[src/rtl/p14_score_bcd_if.sv]
// Score/BCD display bus: frame sync and binary score in, BCD digits and status out.
interface p14_score_bcd_if;
    logic       v_sync;
    logic [7:0] score;
    logic [3:0] bcd_hundreds;
    logic [3:0] bcd_tens;
    logic [3:0] bcd_ones;
    logic [7:0] best_score;
    logic       bcd_valid;
    logic       bcd_ready;
    logic       busy;

    modport master (
        output v_sync, score,
        input  bcd_hundreds, bcd_tens, bcd_ones, best_score, bcd_valid, bcd_ready, busy
    );

    modport slave (
        input  v_sync, score,
        output bcd_hundreds, bcd_tens, bcd_ones, best_score, bcd_valid, bcd_ready, busy
    );
endinterface

[src/rtl/p14_score_bcd.sv]
// Once-per-frame binary-to-BCD converter (double dabble, one shift per clock) with best-score tracking.
// state | meaning
// IDLE  | waiting for a v_sync leading edge
// SHIFT | eight add-3/shift steps on the 20-bit register
// DONE  | publish digits, pulse bcd_valid, return to IDLE
module p14_score_bcd #(
    parameter bit SYNC_ACTIVE_LOW = 1'b1,
    parameter bit SKIP_UNCHANGED  = 1'b0
) (
    input logic           clk,
    input logic           rst_n,
    p14_score_bcd_if.slave bus
);

    typedef enum logic [1:0] {IDLE, SHIFT, DONE} state_t;

    // Inactive level of v_sync; also the reset value of the delayed copy.
    localparam logic SYNC_IDLE = SYNC_ACTIVE_LOW;

    state_t      state_q, state_d;
    logic        v_sync_d;
    logic [19:0] shreg;
    logic [2:0]  cnt;
    logic [7:0]  last_score;
    logic [7:0]  best_q;
    logic [3:0]  hund_q, tens_q, ones_q;
    logic        valid_q, ready_q, busy_q;

    logic        sync_act, sync_d_act, trigger, skip, start;

    function automatic logic [19:0] dabble(input logic [19:0] r);
        logic [19:0] a;
        a = r;
        if (a[11:8]  >= 4'd5) a[11:8]  = a[11:8]  + 4'd3;
        if (a[15:12] >= 4'd5) a[15:12] = a[15:12] + 4'd3;
        if (a[19:16] >= 4'd5) a[19:16] = a[19:16] + 4'd3;
        return {a[18:0], 1'b0};
    endfunction

    always_comb begin
        sync_act   = (bus.v_sync != SYNC_IDLE);
        sync_d_act = (v_sync_d != SYNC_IDLE);
        trigger    = sync_act && !sync_d_act;
        skip       = SKIP_UNCHANGED && ready_q && (bus.score == last_score);
        start      = 1'b0;
        state_d    = state_q;
        case (state_q)
            IDLE: begin
                if (trigger && !skip) begin
                    start   = 1'b1;
                    state_d = SHIFT;
                end
            end
            SHIFT: begin
                if (cnt == 3'd7) state_d = DONE;
            end
            DONE:    state_d = IDLE;
            default: state_d = IDLE;
        endcase
    end

    always_ff @(posedge clk or negedge rst_n) begin
        if (!rst_n) state_q <= IDLE;
        else        state_q <= state_d;
    end

    always_ff @(posedge clk or negedge rst_n) begin
        if (!rst_n) begin
            v_sync_d   <= SYNC_IDLE;
            shreg      <= '0;
            cnt        <= '0;
            last_score <= '0;
            best_q     <= '0;
            hund_q     <= '0;
            tens_q     <= '0;
            ones_q     <= '0;
            valid_q    <= 1'b0;
            ready_q    <= 1'b0;
            busy_q     <= 1'b0;
        end else begin
            v_sync_d <= bus.v_sync;
            valid_q  <= 1'b0;
            if (start) begin
                shreg      <= {12'b0, bus.score};
                last_score <= bus.score;
                cnt        <= '0;
                busy_q     <= 1'b1;
                if (bus.score > best_q) best_q <= bus.score;
            end
            if (state_q == SHIFT) begin
                shreg <= dabble(shreg);
                cnt   <= cnt + 3'd1;
            end
            if (state_q == DONE) begin
                hund_q  <= shreg[19:16];
                tens_q  <= shreg[15:12];
                ones_q  <= shreg[11:8];
                valid_q <= 1'b1;
                ready_q <= 1'b1;
                busy_q  <= 1'b0;
            end
        end
    end

    assign bus.bcd_hundreds = hund_q;
    assign bus.bcd_tens     = tens_q;
    assign bus.bcd_ones     = ones_q;
    assign bus.best_score   = best_q;
    assign bus.bcd_valid    = valid_q;
    assign bus.bcd_ready    = ready_q;
    assign bus.busy         = busy_q;

endmodule

[src/flat_wrapper.sv]
// flat-port wrapper written by rule: the top's interface ports become plain ports
module p14_score_bcd_flat 
#(
    parameter bit SYNC_ACTIVE_LOW = 1'b1,
    parameter bit SKIP_UNCHANGED  = 1'b0
)
  (clk, rst_n, bus_v_sync, bus_score, bus_bcd_hundreds, bus_bcd_tens, bus_bcd_ones, bus_best_score, bus_bcd_valid, bus_bcd_ready, bus_busy);
  p14_score_bcd_if bus_i ();
  input logic clk;
  input logic rst_n;
  input wire logic [$bits(bus_i.v_sync)-1:0] bus_v_sync;
  input wire logic [$bits(bus_i.score)-1:0] bus_score;
  output wire logic [$bits(bus_i.bcd_hundreds)-1:0] bus_bcd_hundreds;
  output wire logic [$bits(bus_i.bcd_tens)-1:0] bus_bcd_tens;
  output wire logic [$bits(bus_i.bcd_ones)-1:0] bus_bcd_ones;
  output wire logic [$bits(bus_i.best_score)-1:0] bus_best_score;
  output wire logic [$bits(bus_i.bcd_valid)-1:0] bus_bcd_valid;
  output wire logic [$bits(bus_i.bcd_ready)-1:0] bus_bcd_ready;
  output wire logic [$bits(bus_i.busy)-1:0] bus_busy;
  assign bus_i.v_sync = bus_v_sync;
  assign bus_i.score = bus_score;
  assign bus_bcd_hundreds = bus_i.bcd_hundreds;
  assign bus_bcd_tens = bus_i.bcd_tens;
  assign bus_bcd_ones = bus_i.bcd_ones;
  assign bus_best_score = bus_i.best_score;
  assign bus_bcd_valid = bus_i.bcd_valid;
  assign bus_bcd_ready = bus_i.bcd_ready;
  assign bus_busy = bus_i.busy;
  p14_score_bcd #(.SYNC_ACTIVE_LOW(SYNC_ACTIVE_LOW), .SKIP_UNCHANGED(SKIP_UNCHANGED)) u_core (.clk(clk), .rst_n(rst_n), .bus(bus_i));
endmodule
[config.mk]
export PLATFORM = ihp-sg13g2
export DESIGN_NAME = p14_score_bcd_flat
export DESIGN_NICKNAME = d
export VERILOG_FILES = /design/src/rtl/p14_score_bcd_if.sv /design/src/rtl/p14_score_bcd.sv /design/src/flat_wrapper.sv
export SDC_FILE = /design/constraint.sdc
export NUM_CORES = 1
export LEC_CHECK = 0
export ABC_CLOCK_PERIOD_IN_PS = 1320
export BUFFER_PORTS_ARGS = -buffer_cell sg13g2_buf_2
export CAP_MARGIN = 20
export CORE_UTILIZATION = 40
export DETAILED_ROUTE_END_ITERATION = 10
export HOLD_SLACK_MARGIN = 0.15
export SLEW_MARGIN = 10
export SYNTH_ARGS = -nofsm -noshare
export SYNTH_HDL_FRONTEND = slang
export SYNTH_SLANG_ARGS = --single-unit
[constraint.sdc]
create_clock -name clk -period 1.32 [get_ports clk]
set_input_delay 0.066 -clock clk [delete_from_list [all_inputs] [get_ports clk]]
set_output_delay 0.066 -clock clk [all_outputs]
set_load 0.1 [all_outputs]
# Yosys cells after proc, flatten, opt, wreduce, memory -nomap -nowiden
# Index checks and enable logic that the tools add are counted.
# word_totals
output_inout_bits,23
reg_bits,49
# op_classes
n_bitwise,1
eq_ne,5
reduce_logical,6
magnitude_cmp,4
n_mux,15
addsub,4
# op_table
operator,n
20-bit 2-to-1 mux,2
4-bit by 3-bit >= comparator with 1-bit output (second input constant),3
3-bit 2-to-1 mux,3
4-bit by 2-bit adder with 4-bit output (second input constant),2
8-bit > comparator,1
4-bit 2-to-1 mux,2
1-bit 2-to-1 mux,5
2-bit 2-to-1 mux,2
2-bit by 1-bit != test with 1-bit output (second input constant),2
2-bit one-hot mux with 2 select lines,1
2-bit AND reduction,2
2-bit nonzero test,2
3-bit by 1-bit adder with 3-bit output (second input constant),1
3-bit by 2-bit adder with 3-bit output (second input constant),1
3-bit == test (second input constant),1
2-bit by 1-bit == test with 1-bit output (second input constant),1
2-bit == test (second input constant),1
2-bit zero test,1
1-bit logical AND,1
1-bit inverter,1

# Longest topological paths before layout
# Gate-level depths: netlist of run 1.
# depth
ltp_word,6
depth_mapped,7
mapped_depth_nobuf,6

# Least setup slack after synthesis of run 1
# Ideal clock, no wire load.
# synth_path
path_kind,reg-to-reg
startpoint,register u_core.best_q[6] (netlist: u_core.bus.best_score[6])
endpoint,register u_core.best_q[1] (netlist: u_core.bus.best_score[1])
synth_period_minus_slack_ns,1.374
setup_slack_ns,-0.054
setup_time_ns,0.127
arrival_ns,1.247
required_time_ns,1.193
stages_incl_launch_ff,8
path_buffers,1
path_cell_list,dfrbpq_1 -> nand2b_1 -> nand2_1 -> a21oi_1 -> nand4_1 -> nand3_1 -> buf_4 -> mux2_1
# synth_via
elab_chain_len,2
# synth_lines
element,line_no,text
start: declaration,p14_score_bcd.sv:25,logic [7:0] best_q;
start signal: assignment,p14_score_bcd.sv:88,if (bus.score > best_q) best_q <= bus.score;
8-bit > comparator,p14_score_bcd.sv:88,
2-bit AND reduction (no line),-,
# No other way between the ends.
# A chain may end at the register's enable or synchronous reset.

# Worst setup path after layout of run 1
# layout_path
startpoint,input bus_v_sync
endpoint,register u_core.shreg[7]
# layout_via
elab_chain_len,5
# layout_lines
element,line_no,text
start: declaration,flat_wrapper.sv:11,input wire logic [$bits(bus_i.v_sync)-1:0] bus_v_sync;
1-bit inverter,p14_score_bcd.sv:41,sync_act = (bus.v_sync != SYNC_IDLE);
1-bit logical AND,p14_score_bcd.sv:43,trigger = sync_act && !sync_d_act;
1-bit 2-to-1 mux,p14_score_bcd.sv:49,if (trigger && !skip) begin
1-bit 2-to-1 mux,p14_score_bcd.sv:47,case (state_q)
2-bit nonzero test (no line),-,
end signal: assignment,p14_score_bcd.sv:84,"shreg <= {12'b0, bus.score};"
end signal: assignment,p14_score_bcd.sv:91,shreg <= dabble(shreg);
end: declaration,p14_score_bcd.sv:22,logic [19:0] shreg;
# No other way between the ends.

==> results.py, run 1 <==
metrics = {
    "global_routing": {
        "antenna_found_initial": 0,
        "grt_use_total_pct": 5.17,
        "grt_max_degree": 9,
        "grt_pass1_vias": 1834,
        "grt-ovfl-total": 0,
        "grt_pass1_wl_um": 11100,
    },
    "floorplan": {
        "start_util_pct": 42.0,
        "fp.dieW_um": 137,
        "die-height_um": 137,
        "core-area_um2": 10000,
        "num_rows": 26,
        "taps": 0,
        "io_pins": 34,
        "dieArea_um2": 18900,
    },
    "yosys": {
        "syn-num-nets": 243,
        "syn-cell-area_um2": 4200,
        "ys_ff_latch": 49,
        "netlist_instances": 232,
        "synth_warnings": 1,
        "syn_avg_cell_area_um2": 18.1,
        "synth.distinct_cells": 28,
        "seq_area_frac_synth_pct": 57.2,
    },
    "power_and_ir_drop": {
        "ir_worst_vdd_uv": 9850,
        "p_int_mw": 3.66,
        "clockPowerShare_pct": 10.5,
        "power_mw": 5.74,
        "pwr-share-seq_pct": 52.7,
        "combPwrFrac_pct": 36.8,
        "p_sw_mw": 2.08,
        "power.density_nw_per_um2": 1160,
        "switching_share_pct": 36.3,
        "power_leakage_nw": 340,
    },
    "setup_path": {
        "end_kind": "flop",
        "path_depth": 8,
        "path_class": "input pin to flop",
        "start_kind": "input pin",
        "critPathRequiredTime_ps": 1430,
        "reg2regPathDepth": 6,
        "max_stage_delay_ps": 360,
        "r2r_start": "u_core.state_q[1]",
        "r2r_setup_slack_ps": 130,
        "crit_top_cell": "buf_1",
        "endpoint": "u_core.shreg[7]",
        "crit_family": "buffers and inverters",
        "cp_max_fo": 8,
        "crit_path_top_delay_cell": "dlygate4sd3_1",
        "worstPathArrival_ps": 1350,
        "r2r-end": "u_core.shreg[7]",
        "cp_cell_sequence": "dlygate4sd3_1, buf_2, or4_1, buf_1, buf_1, buf_1, a21oi_1, o21ai_1",
        "worst-path-buf-inv": 5,
        "startpoint": "bus_v_sync",
    },
    "clocking": {
        "cts_made_buffers": 9,
        "cts_root_buf": "buf_4",
        "clk_latency_ps": 240,
        "ctsHtreeMaxLevel": 3,
        "cts_tree": "built",
        "cts.clk_slew.worst_paths_ps": 50,
        "clock_path_buffers": 2,
        "cts.sinks": 49,
        "cts_resized": 0,
    },
    "route": {
        "drt-vias-per-instance": 5.83,
        "vias": 1795,
        "ant_nets": 0,
        "wl_metal3_um": 3000,
        "wl_metal2_um": 3780,
        "dr.pass1.iters": 4,
        "top_layer_used": "Metal4",
        "metal4_length_um": 67,
        "wl_um": 6850,
        "drtIter0Drc": 96,
        "wl_per_cell_um": 22.2,
        "drc": 0,
    },
    "cells_and_area": {
        "multiInputGateArea_um2": 1640,
        "area_delta_synth_final_pct": 17.9,
        "drive_gt1_share_pct": 18.2,
        "fin_nets": 314,
        "instances_no_fill": 308,
        "antennaDiodeCount": 0,
        "regArea_um2": 2410,
        "fin_util_pct": 49.5,
        "fill_cells": 589,
    },
    "placement": {
        "globalplace.congestion": 0.463,
        "place_hpwl_um": 5110,
        "post-place-cells": 280,
        "io_buffer_count": 33,
        "pre_cts_ws_ps": 3.69,
    },
    "timing": {
        "drv_fanout": 0,
        "fin_setup_tns_ps": 0,
        "setup_ws_ps": 80.9,
        "finalClockSkew_ps": 7.35,
        "finalCriticalPeriod_ps": 1240,
        "setup_viol": 0,
        "period_share_pct": 93.9,
        "slew-limit-headroom_pct": 89.4,
        "finalHoldViolCount": 0,
        "drv_slew": 0,
        "worstMarginPinSlew_ps": 267,
        "rsz0062_at_grt": "no",
        "fmax_ghz": 0.807,
    },
    "worst_hold_path": {
        "hp-class": "flop to flop",
    },
    "status": {
        "status": "complete, no violations",
    },
    "job": {
        "cap_viol_max_count": 0,
    },
}
flip-flops by register name, indices dropped and copies added (netlist names):
signal	count
u_core.bus.bcd_ready	1
u_core.bus.bcd_ones	4
u_core.bus.best_score	8
u_core.state_q	2
u_core.v_sync_d	1
u_core.bus.bcd_valid	1
u_core.shreg	20
u_core.bus.bcd_tens	4
u_core.cnt	3
u_core.bus.bcd_hundreds	4
u_core.bus.busy	1
kinds of logic (layout without fill, tap and decap cells):
group / count (synthesis) / in the layout / share of synthesized area (%)
AO/OA/AOI/OAI: 52 / 52 / 11.7
multiplexers: 16 / 16 / 6.91
AND/OR/NAND/NOR: 85 / 85 / 17.6
buffers and inverters: 22 / 98 / 3.80
XOR/XNOR: 8 / 8 / 2.76
flip-flops: 49 / 49 / 57.2
worst register-to-register path, stage delays in order, from the launching register on:
cell and delay (ps):
dfrbpq_1 220, or4_1 240, buf_1 110, buf_1 150, buf_1 160, a21oi_1 110, o21ai_1 70
synthesized netlist by cell type:
master / instances / area share, %
a21oi_1: 12 / 2.6
o21ai_1: 33 / 7.1
nand2_2: 1 / 0.26
nand3_1: 12 / 2.6
and2_1: 6 / 1.3
mux2_1: 16 / 6.9
xnor2_1: 3 / 1.0
nand4_1: 1 / 0.26
a21oi_2: 1 / 0.35
nor2_1: 14 / 2.4
nor4_1: 1 / 0.26
nand2_1: 23 / 4.0
a22oi_1: 3 / 0.77
buf_4: 1 / 0.35
nor4_2: 1 / 0.52
and3_1: 1 / 0.30
nor3_1: 6 / 1.3
inv_1: 13 / 1.7
nand2b_1: 12 / 2.6
dfrbpq_1: 49 / 57
buf_1: 7 / 1.2
nor2b_1: 4 / 0.86
nor3_2: 1 / 0.39
nor2_2: 1 / 0.26
or4_1: 1 / 0.35
buf_8: 1 / 0.56
a21o_1: 3 / 0.91
xor2_1: 5 / 1.7
repair_timing:
item / in CTS / in global routing
endpoints found under the hold margin: 20 / 0
hold buffers: 10 / 0
setup buffers: 2 / 0
setup endpoints to repair: 8 / 0
per-layer routing:
metal / track usage (%) / up-vias
Metal2: 13.2 / 801
Metal1: - / 972
Metal5: 0 / -
Metal4: 0 / 0
Metal3: 8.09 / 22
per-stage QoR:
| step | cell area (um^2) | hold WS [ps] |
|---|---|---|
| after floorplan | 4210 | 117 |
| after global placement | 4600 | 202 |
| after detailed placement | 4600 | 206 |
| after CTS | 4950 | 288 |
| after global routing | 4950 | 302 |
| final | 4950 | 283 |
power groups by stage:
| stage | Clock [mW] | Combinational [mW] | Sequential (mW) |
|---|---|---|---|
| global placement | 0 | 2.07 | 3.04 |
| global route | 0.670 | 2.27 | 3.08 |
| detailed placement | 0 | 2.09 | 3.06 |
| floorplan | 0 | 0.833 | 3.83 |
| CTS | 0.617 | 2.12 | 3.03 |
| finish | 0.604 | 2.11 | 3.02 |
cell type report:
class	count	share of cell area (%)
Clock buffer	9	2.64
Clock inverter	7	0.769
Inverter	13	1.43
Multi-Input combinational cell	161	33.1
Sequential cell	49	48.7
Timing Repair Buffer	69	13.3
cell usage in the layout (no fill, tap or decap), drive strengths merged, types with 4 or more instances in the layout:
master	instances
a21oi	13
and2	6
buf	68
dfrbpq	49
dlygate4sd3	10
inv	20
mux2	16
nand2	24
nand2b	12
nand3	12
nor2	15
nor2b	4
nor3	7
o21ai	33
xor2	5
worst min path at each step:
stage                          startpoint                    endpoint  cells after the start
2_1_floorplan                  bus_v_sync             u_core.v_sync_d                      1
3_3_place_gp                   bus_v_sync             u_core.v_sync_d                      2
3_5_place_dp                   bus_v_sync             u_core.v_sync_d                      2
4_1_cts              u_core.bus.bcd_ready        u_core.bus.bcd_ready                      1
5_1_grt        u_core.bus.bcd_hundreds[2]  u_core.bus.bcd_hundreds[2]                      2
6_report             u_core.bus.bcd_ready        u_core.bus.bcd_ready                      1
(Power assumes the default switching activity.)
==> inputs of run 2 (changes only) <==
- CORE_UTILIZATION: 40 -> 41
==> run 2 against run 1 <==
Compared with the run above:
- core utilization up 0.51 points
- first-iteration DRC count shrank 18%
- clock power barely moved
- design area hardly changed
- setup slack gained 29 ps
==> results.py, run 2 (same netlist as run 1, synthesis figures left out) <==
metrics = {
    "cells_and_area": {
        "finalInstanceArea_um2": 4960,
        "fill_cells": 591,
        "drive_gt1_share_pct": 18.8,
        "final_common_cell": "dfrbpq_1",
        "multiInputGateArea_um2": 1640,
        "fin_nets": 314,
        "regMostFlops": "u_core.shreg",
        "instances_no_fill": 308,
        "antennaDiodeCount": 0,
        "area_delta_synth_final_pct": 18.0,
        "regArea_um2": 2410,
        "largest_reg_flops": 20,
        "final_cell_mix": "dfrbpq_1 (42), buf_2 (36), o21ai_1 (33)",
    },
    "timing": {
        "fin_setup_tns_ps": 0,
        "drv_fanout": 0,
        "drv_slew": 0,
        "worstMarginPinSlew_ps": 242,
        "finalCriticalPeriod_ps": 1210,
        "rsz0062_at_grt": "no",
        "setup_viol": 0,
        "period_share_pct": 91.7,
        "finalClockSkew_ps": 5.86,
        "finalHoldViolCount": 0,
        "fmax_ghz": 0.826,
        "setup_ws_ps": 109,
        "slew-limit-headroom_pct": 90.3,
    },
    "clocking": {
        "ctsHtreeMaxLevel": 3,
        "cts_root_buf": "buf_4",
        "cts.sinks": 49,
        "cts_made_buffers": 9,
        "cts_tree": "built",
        "clock_path_buffers": 2,
        "clk_latency_ps": 240,
        "cts_resized": 0,
        "cts.clk_slew.worst_paths_ps": 50,
    },
    "power_and_ir_drop": {
        "power_mw": 5.75,
        "power_leakage_nw": 333,
        "power.density_nw_per_um2": 1160,
        "ir_worst_vdd_uv": 9310,
    },
    "status": {
        "status": "complete, no violations",
    },
    "route": {
        "dr.pass1.iters": 4,
        "wl_per_cell_um": 22.6,
        "wl_um": 6950,
        "drtIter0Drc": 79,
        "drc": 0,
        "vias": 1800,
        "ant_nets": 0,
        "drt-vias-per-instance": 5.84,
    },
    "floorplan": {
        "core-area_um2": 9910,
        "io_pins": 34,
        "num_rows": 26,
        "fp.dieW_um": 136,
        "die-height_um": 136,
        "dieArea_um2": 18600,
        "taps": 0,
        "start_util_pct": 42.4,
    },
    "placement": {
        "post-place-cells": 280,
        "pre_cts_ws_ps": -46.7,
        "place_area_um2": 4600,
        "io_buffer_count": 33,
        "globalplace.congestion": 0.456,
        "place_hpwl_um": 5170,
    },
    "setup_path": {
        "max_stage_delay_ps": 360,
        "cp_max_fo": 6,
        "worst-path-buf-inv": 3,
        "cp_cell_sequence": "dlygate4sd3_1, buf_2, xor2_1, nor3_2, nand2_2, a21oi_2, nand3_1, buf_4, mux2_1",
        "worstPathArrival_ps": 1330,
        "end_kind": "flop",
        "critPathRequiredTime_ps": 1440,
        "crit_path_top_delay_cell": "dlygate4sd3_1",
        "path_class": "input pin to flop",
        "start_kind": "input pin",
        "crit_family": "buffers and inverters",
    },
    "global_routing": {
        "grt_pass1_wl_um": 11200,
        "grt_pass1_vias": 1818,
        "grt_max_degree": 9,
        "grt-ovfl-total": 0,
        "antenna_found_initial": 0,
        "grt_use_total_pct": 5.50,
    },
    "worst_hold_path": {
        "hp-class": "flop to flop",
    },
    "job": {
        "cap_viol_max_count": 0,
    },
}
## run 2: where the power goes
group | switching, mW | total [mW] | internal, mW
combinational | 1.48 | 2.13 | 0.650
clock | 0.334 | 0.601 | 0.267
sequential | 0.280 | 3.02 | 2.74
## run 2: area by class of cell
class                   count  area share [%]
clock buffers               9            2.64
clock inverters             7           0.769
inverters                  13            1.43
multi-input cells         161            33.1
flip-flops and latches     49            48.7
repair buffers             69            13.4
## run 2: per-layer routing
| layer | track usage (%) | routed length (um) | vias up |
|---|---|---|---|
| Metal2 | 14.9 | 3960 | 797 |
| Metal3 | 7.95 | 2900 | 24 |
| Metal5 | 0 | 0 | - |
| Metal1 | - | - | 979 |
| Metal4 | 0 | 93 | 0 |
## run 2: what timing repair did
item,4_1_cts,5_1_grt
hold endpoints to repair,21,0
hold buffers,10,0
endpoints found under the setup margin,8,0
setup buffers,2,0
## run 2: path summary, 6_finish.rpt
path                                          startpoint                  endpoint  slack [ps]  depth (start not counted)
worst max-delay path                        bus_score[7]  u_core.bus.best_score[1]         110                          9
worst min-delay path                     u_core.shreg[1]           u_core.shreg[2]         280                          2
worst max register to register  u_core.bus.best_score[6]  u_core.bus.best_score[1]         180                          7
worst min register to register           u_core.shreg[1]           u_core.shreg[2]         280                          2
max in group asynchronous                          rst_n    u_core.bus.bcd_tens[0]         470                          4
min in group asynchronous                          rst_n  u_core.bus.best_score[0]         440                          2
## run 2: through the flow
step / util [%] / hold WS, ps
2_1_floorplan: - / 117
3_3_place_gp: 46.5 / 205
3_5_place_dp: 46.5 / 203
4_1_cts: 50.0 / 287
5_1_grt: 50.0 / 303
6_report: 50.0 / 284
## run 2: tightest hold or removal path: stages, from the launching register on
cell      delay (ps)
dfrbpq_1         180
nand2_1           30
o21ai_1           40
==> inputs of run 3 (changes only) <==
- CELL_PAD_IN_SITES_DETAIL_PLACEMENT: unset -> 1
- CELL_PAD_IN_SITES_GLOBAL_PLACEMENT: unset -> 2
- CORE_ASPECT_RATIO: unset -> 0.9
- CORE_UTILIZATION: 41 -> 39
- PLACE_DENSITY_LB_ADDON: unset -> 0.1
- REMOVE_ABC_BUFFERS: unset -> 1
==> run 3 against run 2 <==
Compared with the run above:
- global-route usage hardly changed
- cell count is 0.32% lower
- critical path depth is the same
- wire length up 5.3%
- count of clock-buffer cells in the layout is the same
- power fell by 0.49%
- core utilization is 2.0 points lower
- sequential share of layout area is 0.19 points lower
- via count shrank 2.4%
- non-clock buffer count is 1 lower
- critical path type unchanged
- critical endpoint is now u_core.bus.best_score[0]
- largest power group unchanged
- highest routed layer unchanged
==> results.py, run 3 (same netlist as run 1, synthesis figures left out) <==
metrics = {
    "status": {
        "status": "complete, no violations",
    },
    "cells_and_area": {
        "antennaDiodeCount": 0,
        "area_delta_synth_final_pct": 17.8,
        "largest_reg_flops": 20,
        "regMostFlops": "u_core.shreg",
        "drive_gt1_share_pct": 16.3,
        "final_common_cell": "dfrbpq_1",
        "final_cell_mix": "dfrbpq_1 (49), buf_2 (34), o21ai_1 (33)",
        "finalInstanceArea_um2": 4950,
        "fin_util_pct": 48.1,
        "instances_no_fill": 307,
        "fin_nets": 313,
    },
    "global_routing": {
        "grt_pass1_vias": 2013,
        "grt-ovfl-total": 0,
        "grt_max_degree": 9,
        "grt_use_total_pct": 5.54,
        "grt_pass1_wl_um": 12100,
        "antenna_found_initial": 0,
    },
    "setup_path": {
        "critPathRequiredTime_ps": 1440,
        "crit_top_cell": "buf_2",
        "start_kind": "input pin",
        "worstPathArrival_ps": 1340,
        "cp_cell_sequence": "dlygate4sd3_1, buf_2, xor2_1, nor3_2, nand2_1, nand4_1, nand3_1, buf_2, mux2_1",
        "max_stage_delay_ps": 360,
        "worst-path-buf-inv": 3,
        "end_kind": "flop",
        "crit_family": "buffers and inverters",
        "cp_max_fo": 8,
        "crit_path_top_delay_cell": "dlygate4sd3_1",
        "path_class": "input pin to flop",
    },
    "route": {
        "dr.pass1.iters": 4,
        "vias": 1757,
        "drtIter0Drc": 59,
        "drc": 0,
        "drt-vias-per-instance": 5.72,
        "wl_um": 7320,
        "ant_nets": 0,
        "wl_per_cell_um": 23.8,
    },
    "timing": {
        "fmax_ghz": 0.817,
        "slew-limit-headroom_pct": 90.2,
        "finalHoldViolCount": 0,
        "period_share_pct": 92.8,
        "worstMarginPinSlew_ps": 246,
        "setup_viol": 0,
        "drv_slew": 0,
        "rsz0062_at_grt": "no",
        "drv_fanout": 0,
        "finalCriticalPeriod_ps": 1220,
        "finalClockSkew_ps": 3.40,
    },
    "power_and_ir_drop": {
        "pwr-share-seq_pct": 52.4,
        "power_leakage_nw": 334,
        "clockPowerShare_pct": 10.6,
        "switching_share_pct": 36.6,
        "combPwrFrac_pct": 37.0,
        "p_int_mw": 3.63,
        "p_sw_mw": 2.09,
        "ir_worst_vdd_uv": 10700,
        "power.density_nw_per_um2": 1160,
    },
    "clocking": {
        "ctsHtreeMaxLevel": 3,
        "cts.sinks": 49,
        "clock_path_buffers": 2,
        "cts.clk_slew.worst_paths_ps": 50,
        "cts_made_buffers": 9,
        "cts_tree": "built",
        "cts_root_buf": "buf_4",
        "cts_resized": 0,
        "clk_latency_ps": 230,
    },
    "floorplan": {
        "fp.dieW_um": 144,
        "io_pins": 34,
        "core-area_um2": 10300,
        "taps": 0,
        "start_util_pct": 40.8,
        "num_rows": 25,
        "dieArea_um2": 19300,
        "die-height_um": 133,
    },
    "placement": {
        "place_hpwl_um": 5490,
        "post-place-cells": 281,
        "io_buffer_count": 33,
        "globalplace.congestion": 0.460,
        "place_area_um2": 4620,
    },
    "job": {
        "cap_viol_max_count": 0,
    },
    "worst_hold_path": {
        "hp-class": "flop to flop",
    },
}
==> run 3: power by group through the flow <==
stage | combinational [mW] | sequential [mW] | clock, mW
finish | 2.12 | 3.00 | 0.605
global placement | 2.10 | 3.03 | 0
detailed placement | 2.12 | 3.04 | 0
floorplan | 0.799 | 3.81 | 0
CTS | 2.15 | 3.01 | 0.632
global route | 2.28 | 3.05 | 0.682
==> run 3: worst reg2reg max path, delay by kind of cell (launching register included) <==
family                 cells  stage delay [ps]
AND/OR/NAND/NOR            4              350
flip-flops                 1              220
multiplexers               1              190
AO/OA/AOI/OAI              1              150
buffers and inverters      1              150
==> run 3: per-layer routing <==
metal   GRT usage (%)  wire [um]  part of all wire, %
Metal2           13.4       3930                   54
Metal3           9.28       3370                   46
Metal4              0         18                 0.25
Metal5              0          0                    0
==> run 3: what timing repair did <==
action / in CTS / in global routing
setup buffers: 0 / 0
hold buffers: 10 / 0
hold endpoints to repair: 19 / 0
==> run 3: area by class of cell <==
cell class | instances | area, um^2
fill | 702 | 5350
sequential | 49 | 2400
multi-input combinational | 161 | 1640
timing repair buffer | 68 | 670
clock buffer | 9 | 131
inverter | 13 | 70.8
clock inverter | 7 | 38.1
==> run 3: per-stage QoR <==
stage | setup TNS, ps | worst slack [ps] | hold slack, ps | power, mW
final | 0 | 95.6 | 286 | 5.72
after global routing | 0 | 50.9 | 298 | 6.02
after CTS | 0 | 112 | 290 | 5.79
after detailed placement | 0 | 154 | 218 | 5.16
after global placement | 0 | 140 | 212 | 5.13
after floorplan | -1830 | -229 | 117 | 4.61
==> run 3: worst paths after layout <==
| path | end | cells past startpoint | slack (ps) | from |
|---|---|---|---|---|
| min | u_core.bus.bcd_hundreds[3] | 2 | 290 | u_core.bus.bcd_hundreds[3] |
| min reg2reg | u_core.bus.bcd_hundreds[3] | 2 | 290 | u_core.bus.bcd_hundreds[3] |
| max reg2reg | u_core.bus.best_score[0] | 7 | 160 | u_core.bus.best_score[6] |
| min in group asynchronous | u_core.bus.bcd_ones[0] | 2 | 430 | rst_n |
| max | u_core.bus.best_score[0] | 9 | 100 | bus_score[7] |
| max in group asynchronous | u_core.shreg[5] | 4 | 460 | rst_n |
